[config.mk]
export PLATFORM = asap7
export DESIGN_NAME = decoder_3to8_seq
export DESIGN_NICKNAME = d
export VERILOG_FILES = /design/src/rtl/decoder_3to8_seq.sv
export SDC_FILE = /design/constraint.sdc
export NUM_CORES = 1
export LEC_CHECK = 0
export BUFFER_PORTS_ARGS = -buffer_cell BUFx2_ASAP7_75t_R
export CAP_MARGIN = 20
export CORE_MARGIN = 1
export CORE_UTILIZATION = 30
export CORNER = BC
export DETAILED_ROUTE_END_ITERATION = 10
export GPL_TIMING_DRIVEN = 0
export SLEW_MARGIN = 20
export SYNTH_ARGS = -nofsm -noshare
export SYNTH_HDL_FRONTEND = slang
export SYNTH_SLANG_ARGS = --single-unit
export TNS_END_PERCENT = 100
[constraint.sdc]
# times in ps, capacitances in fF
create_clock -name clk -period 340 [get_ports clk]
set_input_delay 34 -clock clk [delete_from_list [all_inputs] [get_ports clk]]
set_output_delay 34 -clock clk [all_outputs]
set_load 3 [all_outputs]
[src/rtl/decoder_3to8_seq.sv]
// Sequential 3-to-8 one-hot decoder with programmable hold time and a one-entry pending buffer.
// Optional macro DECODER_PARITY_EN adds an even-parity check on incoming codes.
module decoder_3to8_seq #(
    parameter int HOLD_CYCLES = 4,
    parameter int CNT_W       = 8
) (
    input  logic       clk,
    input  logic       reset,
    input  logic       enable,
    input  logic [2:0] code_in,
    input  logic       code_valid,
`ifdef DECODER_PARITY_EN
    input  logic       code_par,
    output logic       par_err,
`endif
    output logic       code_ready,
    output logic [7:0] y,
    output logic       y_valid,
    output logic       done
);

    typedef enum logic {IDLE, HOLD} state_t;

    localparam logic [CNT_W-1:0] CNT_LOAD = CNT_W'(HOLD_CYCLES - 1);

    state_t           state_q;
    logic [CNT_W-1:0] cnt_q;
    logic [2:0]       code_q;
    logic [2:0]       pend_q;
    logic             pend_full_q;

    logic xfer;
    logic par_ok;
    logic accept;
    logic active;

`ifdef DECODER_PARITY_EN
    logic par_err_q;

    // Even parity: the XOR over {code_par, code_in} must be zero.
    assign par_ok = ~^{code_par, code_in};

    always_ff @(posedge clk) begin
        if (reset) par_err_q <= 1'b0;
        else       par_err_q <= xfer && !par_ok;
    end

    assign par_err = par_err_q;
`else
    assign par_ok = 1'b1;
`endif

    assign code_ready = enable && !reset && !pend_full_q;
    assign xfer       = code_valid && code_ready;
    assign accept     = xfer && par_ok;

    assign active  = enable && (state_q == HOLD);
    assign y       = active ? (8'b1 << code_q) : 8'h00;
    assign y_valid = active;
    assign done    = active && (cnt_q == '0);

    always_ff @(posedge clk) begin
        if (reset) begin
            state_q     <= IDLE;
            cnt_q       <= '0;
            pend_full_q <= 1'b0;
        end else if (enable) begin
            case (state_q)
                IDLE: begin
                    if (accept) begin
                        code_q  <= code_in;
                        cnt_q   <= CNT_LOAD;
                        state_q <= HOLD;
                    end
                end
                HOLD: begin
                    if (cnt_q != '0) begin
                        cnt_q <= cnt_q - CNT_W'(1);
                        if (accept) begin
                            pend_q      <= code_in;
                            pend_full_q <= 1'b1;
                        end
                    end else if (pend_full_q) begin
                        code_q      <= pend_q;
                        cnt_q       <= CNT_LOAD;
                        pend_full_q <= 1'b0;
                    end else if (accept) begin
                        // Bypass: a code arriving on the last hold cycle goes straight to y.
                        code_q <= code_in;
                        cnt_q  <= CNT_LOAD;
                    end else begin
                        state_q <= IDLE;
                    end
                end
                default: state_q <= IDLE;
            endcase
        end
    end

endmodule
==> results.sh, run 1 <==
export IMPL_ys_types=21
export IMPL_dieArea_sq_um=74.56
export IMPL_cts_hold_buf=0
export IMPL_synth_nets=116
export IMPL_grt_max_degree=11
export IMPL_port_buffers=15
export IMPL_layout_setup_ws_ps=136.1
export IMPL_nNetsFinal=136
export IMPL_report_final_slew_viol_count=0
export IMPL_place_hpwl_um=197.6
export IMPL_io_pins=18
export IMPL_cts_buffers=3
export IMPL_num_vias=1055
export IMPL_tightest_slew_ps=88.73
export IMPL_crit_slowest_cell="DFFHQNx1"
export IMPL_ir_worst_vdd_v=0.001304
export IMPL_power_w=0.0001517
export IMPL_wl_m4_um=13
export IMPL_fmax_mhz=4904
export IMPL_crit_chain="BUFx2 -> OR5x1 -> INVx1 -> BUFx2"
export IMPL_cellPowerDensity_nw_per_um2=9527
export IMPL_rows=24
export IMPL_grt_use_total_pct=4.476
export IMPL_power_leakage_nw=9.432
export IMPL_synth_seq_cells=16
export IMPL_yosysSeqAreaShare_pct=35.32
export IMPL_max_slew_margin_pct=72.27
export IMPL_path_common_cell="BUFx2"
export IMPL_setup_tns_ps=0
export IMPL_tritoncts="built"
export IMPL_cp_start_kind="register"
export IMPL_clk_path_buf_depth=2
export IMPL_synth_area_sq_um=13.21
export IMPL_clkSinkCount=16
export IMPL_end_kind="primary output"
export IMPL_placed_cells=172
export IMPL_grt_pass1_vias=985
export IMPL_dp_worst_setup_slack_ps=135.6
export IMPL_crit_buf_inv=3
export IMPL_post_route_min_period_ps=203.9
export IMPL_worst_hold_path_type="primary input to register"
export IMPL_crit_type="register to primary output"
export IMPL_worst_ep_required_time_ps=306
export IMPL_final_cell_mix="BUFx2 (21), DFFHQNx1 (16), AO21x1 (15)"
export IMPL_crit_fanout=10
export IMPL_firstDrtPassIters=2
export IMPL_drt_m2_wl_um=109
export IMPL_die_h_um=8.635
export IMPL_netlist_instances=109
export IMPL_cap_violations=0
export IMPL_wirelength_um=258
export IMPL_initialDrtViolationCount=5
export IMPL_m3_length_um=119
export IMPL_fin_skew_ps=2.191
export IMPL_postCtsSetupRepairBufs=0
export IMPL_grt_pass1_wl_um=434
export IMPL_dieWidth_um=8.635
export IMPL_wl_per_cell_um=1.474
export IMPL_insertion_delay_ps=32
export IMPL_nFillCells=220
export IMPL_rsz0062_at_grt="false"
export IMPL_hp_start="reset"
export IMPL_drt_vias_per_instance=6.029
export IMPL_r2r_start="cnt_q[1]$_SDFFE_PP0P_"
export IMPL_ant_nets=0
export IMPL_max_stage_delay_ps=50
export IMPL_syn_to_final_growth_pct=20.53
export IMPL_critPathLaunch="state_q$_SDFFE_PP0P_"
export IMPL_root_buffer="BUFx2"
export IMPL_hold_slack_ps=16.48
export IMPL_cts_resized=0
export IMPL_period_share_pct=59.97
export IMPL_core_area_sq_um=42.69
export IMPL_diodes=0
export IMPL_syn_avg_cell_area_sq_um=0.1212
export IMPL_layout_drive_gt1_share_pct=29.13
export IMPL_arrival_ps=170
export IMPL_htreeDepth=1
export IMPL_clk_pin_slew_worst_paths_ps=20
export IMPL_initial_utilization_pct=30.94
export IMPL_stdcell_count=175
export IMPL_grt_overflow_total=0
export IMPL_critPathTopFamily="buffers and inverters"
export IMPL_layout_commonest_cell="BUFx2"
export IMPL_hold_viol=0
export IMPL_setup_viol=0
export IMPL_gp_congestion=0.4775
export IMPL_drc=0
export IMPL_yosysWarnings=1
export IMPL_status="finished, final reports clean"
final cells by class:
type,instances,area (sq um),share of cell area [%]
timing repair buffer,15,1.094,6.868
multi-input combinational,77,7.757,48.72
inverter,13,0.5686,3.571
clock buffer,3,0.2187,1.374
tap,48,1.400,8.791
sequential,16,4.666,29.30
buffer,3,0.2187,1.374
cell families (layout without fill, tap and decap cells):
family / count (synthesis) / after routing / share of synthesized area, %
compound gates: 38 / 38 / 31.13
buf+inv: 16 / 34 / 5.960
flops: 16 / 16 / 35.32
simple gates: 39 / 39 / 27.59
path summary, 6_finish.rpt:
kind,endpoint,slack [ps],cells past startpoint
setup / recovery,y[7],136,4
hold / removal,cnt_q[2]$_SDFFE_PP0P_,16,2
setup reg to reg,cnt_q[1]$_SDFFE_PP0P_,143,4
hold reg to reg,pend_q[0]$_DFFE_PP_,45,2
registers in the layout, indices dropped and copies added, names as in the netlist:
signal       cells
cnt_q            8
code_q           3
pend_full_q      1
pend_q           3
state_q          1
Yosys cell counts:
cell type | instances | area [sq um]
AND2x2 | 4 | 0.3499
AND3x1 | 13 | 1.137
AND4x1 | 4 | 0.4082
AND4x2 | 2 | 0.2333
AND5x1 | 1 | 0.1166
AO21x1 | 15 | 1.312
AO32x1 | 4 | 0.4666
AOI211x1 | 3 | 0.5249
AOI21x1 | 10 | 1.166
BUFx2 | 3 | 0.2187
DFFHQNx1 | 16 | 4.666
INVx1 | 13 | 0.5686
NAND2x1 | 8 | 0.6998
NOR2x1 | 1 | 0.08748
OA211x2 | 2 | 0.2333
OA21x2 | 4 | 0.4082
OR2x2 | 2 | 0.1750
OR2x4 | 1 | 0.1166
OR3x1 | 1 | 0.08748
OR4x2 | 1 | 0.1166
OR5x1 | 1 | 0.1166
where the power goes:
group	total, W	switching [W]	internal (W)
Clock	0.0000338	0.0000218	0.0000121
Sequential	0.0000853	0.00000627	0.0000790
Combinational	0.0000326	0.0000183	0.0000143
Total	0.000152	0.0000463	0.000105
through the flow:
step | instance area (sq um) | util (%)
5_1_grt | 15.92 | 37.30
2_1_floorplan | 13.21 | -
3_3_place_gp | 15.70 | 36.78
6_report | 15.92 | 37.30
4_1_cts | 15.92 | 37.30
3_5_place_dp | 15.70 | 36.78
metal layers:
metal	GRT usage [%]	part of all wire, %
M2	9.781	42
M3	8.557	46
M4	0.8710	5.0
M5	2.623	5.8
M6	0	0
M7	0	0
(Power assumes the default switching activity.)
==> run 2: changes to the inputs <==
==> constraint.sdc (replaced) <==
# times in ps, capacitances in fF
create_clock -name clk -period 170 [get_ports clk]
set_input_delay 17 -clock clk [delete_from_list [all_inputs] [get_ports clk]]
set_output_delay 17 -clock clk [all_outputs]
set_load 3 [all_outputs]
==> run 2 against run 1 <==
The flow now finishes with violations (negative setup slack); core utilization rose by 4.6 points; sequential power rose by 98%; global-route usage rose by 0.77 points; power rose by 120%; largest power group unchanged.
==> results.sh, run 2 (synthesis gave the netlist of run 1 again) <==
export IMPL_diodes=0
export IMPL_post_route_min_period_ps=170.6
export IMPL_ant_nets=0
export IMPL_port_buffers=15
export IMPL_worst_r2r_setup_slack_ps=4
export IMPL_rsz0062_at_grt="true"
export IMPL_fmax_mhz=5863
export IMPL_cellPowerDensity_nw_per_um2=18390
export IMPL_r2r_end="cnt_q[5]$_SDFFE_PP0P_"
export IMPL_crit_slowest_cell="DFFHQNx2"
export IMPL_cp_start_kind="register"
export IMPL_m3_length_um=158
export IMPL_end_kind="primary output"
export IMPL_firstDrtPassIters=2
export IMPL_hold_end="pend_q[1]$_DFFE_PP_"
export IMPL_root_buffer="BUFx2"
export IMPL_cap_violations=0
export IMPL_dieArea_sq_um=74.56
export IMPL_setup_tns_ps=-0.9032
export IMPL_grt_use_total_pct=5.244
export IMPL_min_path_cells=3
export IMPL_wirelength_um=304
export IMPL_die_h_um=8.635
export IMPL_initialDrtViolationCount=14
export IMPL_nFillCells=233
export IMPL_core_area_sq_um=42.69
export IMPL_status="finished with violations"
export IMPL_layout_commonest_cell="BUFx3"
export IMPL_reg_top3="cnt_q x8, code_q x3, pend_q x3"
export IMPL_crit_fanout=7
export IMPL_rows=24
export IMPL_tritoncts="built"
export IMPL_drc=0
export IMPL_drt_m2_wl_um=118
export IMPL_clk_path_buf_depth=2
export IMPL_report_final_slew_viol_count=0
export IMPL_r2r_cells=7
export IMPL_wl_m4_um=20
export IMPL_layout_setup_ws_ps=-0.5631
export IMPL_num_vias=1144
export IMPL_grt_pass1_wl_um=502
export IMPL_hold_viol=0
export IMPL_arrival_ps=154
export IMPL_crit_chain="INVx2 -> AND2x4 -> AND4x1 -> BUFx3"
export IMPL_crit_type="register to primary output"
export IMPL_place_hpwl_um=205.2
export IMPL_clk_pin_slew_worst_paths_ps=23
export IMPL_dieWidth_um=8.635
export IMPL_max_stage_delay_ps=51
export IMPL_gp_congestion=0.5235
export IMPL_htreeDepth=1
export IMPL_worst_hold_path_type="primary input to register"
export IMPL_drt_vias_per_instance=5.958
export IMPL_violations="negative setup slack"
export IMPL_hold_slack_ps=5.352
export IMPL_syn_to_final_growth_pct=35.44
export IMPL_r2r_start="cnt_q[2]$_SDFFE_PP0P_"
export IMPL_initial_utilization_pct=30.94
export IMPL_worst_ep_required_time_ps=153
export IMPL_ir_worst_vdd_v=0.002930
export IMPL_max_slew_margin_pct=86.66
export IMPL_power_leakage_nw=12.21
export IMPL_setup_viol=2
export IMPL_fin_skew_ps=3.123
export IMPL_dp_worst_setup_slack_ps=-29.38
export IMPL_cts_buffers=3
export IMPL_tightest_slew_ps=42.68
export IMPL_grt_pass1_vias=1110
export IMPL_wl_per_cell_um=1.583
export IMPL_hp_start="code_in[1]"
export IMPL_period_share_pct=100.3
export IMPL_grt_max_degree=11
export IMPL_largest_register_ffs=8
export IMPL_grt_overflow_total=0
export IMPL_io_pins=18
export IMPL_regMostFlops="cnt_q"
export IMPL_layout_drive_gt1_share_pct=41.67
export IMPL_insertion_delay_ps=33
export IMPL_final_cell_mix="BUFx3 (23), AO21x1 (15), BUFx2 (13)"
export IMPL_clkSinkCount=16
export IMPL_nNetsFinal=152
[run 2: worst max-delay path, delay by kind of cell (launching register included)]
family                 cells  cell delay, ps
DFF                        1              51
and+or+nand+nor            2              41
buffers and inverters      2              27
[run 2: timing repair]
item | CTS | global route
pin swaps | 1 | 4
hold buffers | 1 | 0
hold endpoints to repair | 5 | 0
setup endpoints to repair | 17 | 12
gates resized for setup | 15 | 3
setup buffers | 14 | 1
[run 2: stage by stage]
stage	area (sq um)	cells	utilization (%)	total power, W
final	17.89	192	41.91	0.0003291
after global routing	17.89	192	41.91	0.0003388
after CTS	17.76	191	41.60	0.0003288
after detailed placement	15.72	172	36.82	0.0002416
after global placement	15.72	172	36.82	0.0002406
after floorplan	13.22	109	-	0.0002297
[run 2: layout make-up]
type / instances / area, sq um / area share, %
multi-input cells: 77 / 7.932 / 44.34
clock buffers: 4 / 0.2916 / 1.630
flip-flops and latches: 16 / 4.724 / 26.41
plain buffers: 3 / 0.2916 / 1.630
repair buffers: 31 / 2.668 / 14.91
inverters: 13 / 0.5832 / 3.260
well taps: 48 / 1.400 / 7.824
[run 2: metal layers]
layer	part of all wire [%]	track usage (%)
M6	0	0
M2	39	11.41
M7	0	0
M5	2.3	1.083
M4	6.6	1.960
M3	52	10.82
[run 2: power by group]
part / switching [W] / internal (W) / leakage (nW)
logic: 0.0000432 / 0.0000380 / 9.28
clock network: 0.0000474 / 0.0000315 / 0.174
registers: 0.00000994 / 0.000159 / 2.75
total: 0.000100 / 0.000229 / 12.2
[run 2: worst max path at each step]
| stage | end | cells after the start | startpoint | slack [ps] |
|---|---|---|---|---|
| after floorplan | cnt_q[1]$_SDFFE_PP0P_ | 4 | cnt_q[0]$_SDFFE_PP0P_ | -14 |
| after global placement | cnt_q[1]$_SDFFE_PP0P_ | 4 | cnt_q[0]$_SDFFE_PP0P_ | -28 |
| after detailed placement | cnt_q[1]$_SDFFE_PP0P_ | 4 | cnt_q[0]$_SDFFE_PP0P_ | -29 |
| after CTS | y[2] | 4 | state_q$_SDFFE_PP0P_ | 0.02 |
| after global routing | done | 4 | state_q$_SDFFE_PP0P_ | -5 |
| final | y[3] | 4 | state_q$_SDFFE_PP0P_ | -0.6 |
==> run 3: changes to the inputs <==
--- a/config.mk
+++ b/config.mk
@@ -12,8 +12,9 @@
 export CORNER = BC
 export DETAILED_ROUTE_END_ITERATION = 10
 export GPL_TIMING_DRIVEN = 0
+export PLACE_DENSITY = 0.58
 export SLEW_MARGIN = 20
 export SYNTH_ARGS = -nofsm -noshare
 export SYNTH_HDL_FRONTEND = slang
 export SYNTH_SLANG_ARGS = --single-unit
-export TNS_END_PERCENT = 100
+export TNS_END_PERCENT = 10
==> run 3 against run 2 <==
The flow still finishes with violations (negative setup slack); sequential share of layout area up 0.16 points; clock skew down 0.31 ps; flip-flop and latch count unchanged; final area down 1.2%; critical path depth unchanged; via count down 0.96%; worst setup slack better by 0.11 ps; final cell count down 2.1%; count of clock-buffer cells in the layout unchanged; non-clock buffer count down 4; clock power up 6.6%; critical path type unchanged; highest routed layer unchanged.
==> results.sh, run 3 (synthesis gave the netlist of run 1 again) <==
export IMPL_cp_start_kind="register"
export IMPL_grt_max_degree=11
export IMPL_r2r_end="cnt_q[2]$_SDFFE_PP0P_"
export IMPL_end_kind="primary output"
export IMPL_syn_to_final_growth_pct=33.78
export IMPL_die_h_um=8.635
export IMPL_power_w=0.0003354
export IMPL_cts_buffers=3
export IMPL_firstDrtPassIters=2
export IMPL_clk_path_buf_depth=2
export IMPL_core_area_sq_um=42.69
export IMPL_initialDrtViolationCount=4
export IMPL_crit_buf_inv=2
export IMPL_nNetsFinal=148
export IMPL_placed_cells=172
export IMPL_final_cell_mix="BUFx3 (19), AO21x1 (15), DFFHQNx1 (14)"
export IMPL_drt_vias_per_instance=6.027
export IMPL_tightest_slew_ps=52.81
export IMPL_wirelength_um=276
export IMPL_cellPowerDensity_nw_per_um2=18980
export IMPL_drc=0
export IMPL_crit_chain="INVx2 -> AND2x4 -> AND4x1 -> BUFx3"
export IMPL_hp_start="code_in[1]"
export IMPL_crit_fanout=6
export IMPL_layout_drive_gt1_share_pct=39.29
export IMPL_ant_nets=0
export IMPL_worst_hold_path_type="primary input to register"
export IMPL_diodes=0
export IMPL_status="finished with violations"
export IMPL_grt_pass1_wl_um=471
export IMPL_critPathLaunch="state_q$_SDFFE_PP0P_"
export IMPL_grt_overflow_total=0
export IMPL_rows=24
export IMPL_wl_m4_um=25
export IMPL_clk_pin_slew_worst_paths_ps=22
export IMPL_m3_length_um=125
export IMPL_arrival_ps=153
export IMPL_power_leakage_nw=11.82
export IMPL_max_stage_delay_ps=50
export IMPL_stdcell_count=188
export IMPL_ir_worst_vdd_v=0.004191
export IMPL_period_share_pct=100.3
export IMPL_critPathTopFamily="flip-flops"
export IMPL_wl_per_cell_um=1.468
export IMPL_hold_viol=0
export IMPL_r2r_cells=6
export IMPL_dieWidth_um=8.635
export IMPL_clkSinkCount=16
export IMPL_report_final_slew_viol_count=0
export IMPL_insertion_delay_ps=33
export IMPL_regMostFlops="cnt_q"
export IMPL_dp_worst_setup_slack_ps=-32.20
export IMPL_crit_end="y[3]"
export IMPL_port_buffers=15
export IMPL_dieArea_sq_um=74.56
export IMPL_reg_top3="cnt_q x8, code_q x3, pend_q x3"
export IMPL_num_vias=1133
export IMPL_worst_ep_required_time_ps=153
export IMPL_setup_viol=2
export IMPL_crit_type="register to primary output"
export IMPL_tritoncts="built"
export IMPL_io_pins=18
export IMPL_post_route_min_period_ps=170.4
export IMPL_worst_r2r_setup_slack_ps=5
export IMPL_fmax_mhz=5867
export IMPL_drt_m2_wl_um=113
export IMPL_grt_pass1_vias=1060
export IMPL_layout_setup_ws_ps=-0.4481
export IMPL_path_depth=4
export IMPL_largest_register_ffs=8
export IMPL_fin_skew_ps=2.812
export IMPL_rsz0062_at_grt="true"
export IMPL_cap_violations=0
export IMPL_layout_commonest_cell="BUFx3"
export IMPL_place_hpwl_um=205
export IMPL_grt_use_total_pct=4.803
export IMPL_initial_utilization_pct=30.94
export IMPL_gp_congestion=0.4876
export IMPL_setup_tns_ps=-0.4996
export IMPL_crit_slowest_cell="DFFHQNx1"
export IMPL_htreeDepth=1
export IMPL_r2r_start="cnt_q[3]$_SDFFE_PP0P_"
export IMPL_max_slew_margin_pct=83.50
export IMPL_root_buffer="BUFx2"
export IMPL_violations="negative setup slack"
==> run 3: changes by cell type in the layout (fill, tap and decap cells not counted), sizes merged <==
cell,before,now
BUF,38,34
==> run 3: metal layers <==
layer / share of wire [%] / track usage [%] / up-vias
M7: 0 / 0 / -
M3: 45 / 8.599 / 83
M4: 9.1 / 1.361 / 10
M6: 0 / 0 / 0
M2: 41 / 11.26 / 583
M5: 4.3 / 2.281 / 0
M1: - / - / 457
==> run 3: final cells by class <==
| class | instances | area (sq um) |
|---|---|---|
| Multi-Input combinational cell | 77 | 8.048 |
| Clock buffer | 4 | 0.3353 |
| Sequential cell | 16 | 4.695 |
| Timing Repair Buffer | 27 | 2.318 |
| Buffer | 3 | 0.2916 |
| Tap cell | 48 | 1.400 |
| Fill cell | 219 | 25.02 |
| Inverter | 13 | 0.5832 |
==> run 3: worst min-delay path by stage <==
| stage | endpoint | slack, ps | cells after the start |
|---|---|---|---|
| floorplan | pend_q[0]$_DFFE_PP_ | 28 | 2 |
| global placement | cnt_q[4]$_SDFFE_PP0P_ | 36 | 2 |
| detailed placement | cnt_q[5]$_SDFFE_PP0P_ | 35 | 2 |
| CTS | pend_q[1]$_DFFE_PP_ | 5 | 3 |
| global route | pend_q[1]$_DFFE_PP_ | 5 | 3 |
| finish | pend_q[1]$_DFFE_PP_ | 6 | 3 |
==> run 3: worst register-to-register path: stages, from the launching register on <==
cell,delay [ps]
DFFHQNx1,44
AND4x2,30
BUFx3,16
AOI211x1,29
BUFx3,27
NAND2x1,12
AOI21x1,9
==> run 3: metrics by stage <==
stage / hold WS [ps] / cell area [sq um] / utilization, %
after detailed placement: 35.44 / 15.72 / 36.82
after global placement: 35.82 / 15.72 / 36.82
after CTS: 4.876 / 17.55 / 41.12
final: 5.556 / 17.67 / 41.39
after floorplan: 28.29 / 13.22 / -
after global routing: 5.015 / 17.67 / 41.39
==> run 3: timing repair <==
action,in CTS,in global routing
endpoints found under the setup margin,17,9
endpoints found under the hold margin,5,0
cloned,0,0
setup buffers,11,0
resized for setup,15,1
pin swaps,3,3
hold buffers,1,0
==> run 3: report_power, final <==
part           switching [W]  leakage [nW]  internal (W)   total, W
clock              0.0000461         0.217     0.0000380  0.0000841
sequential        0.00000927          2.68      0.000158   0.000168
combinational      0.0000438          8.93     0.0000399  0.0000837
total              0.0000991          11.8      0.000236   0.000335
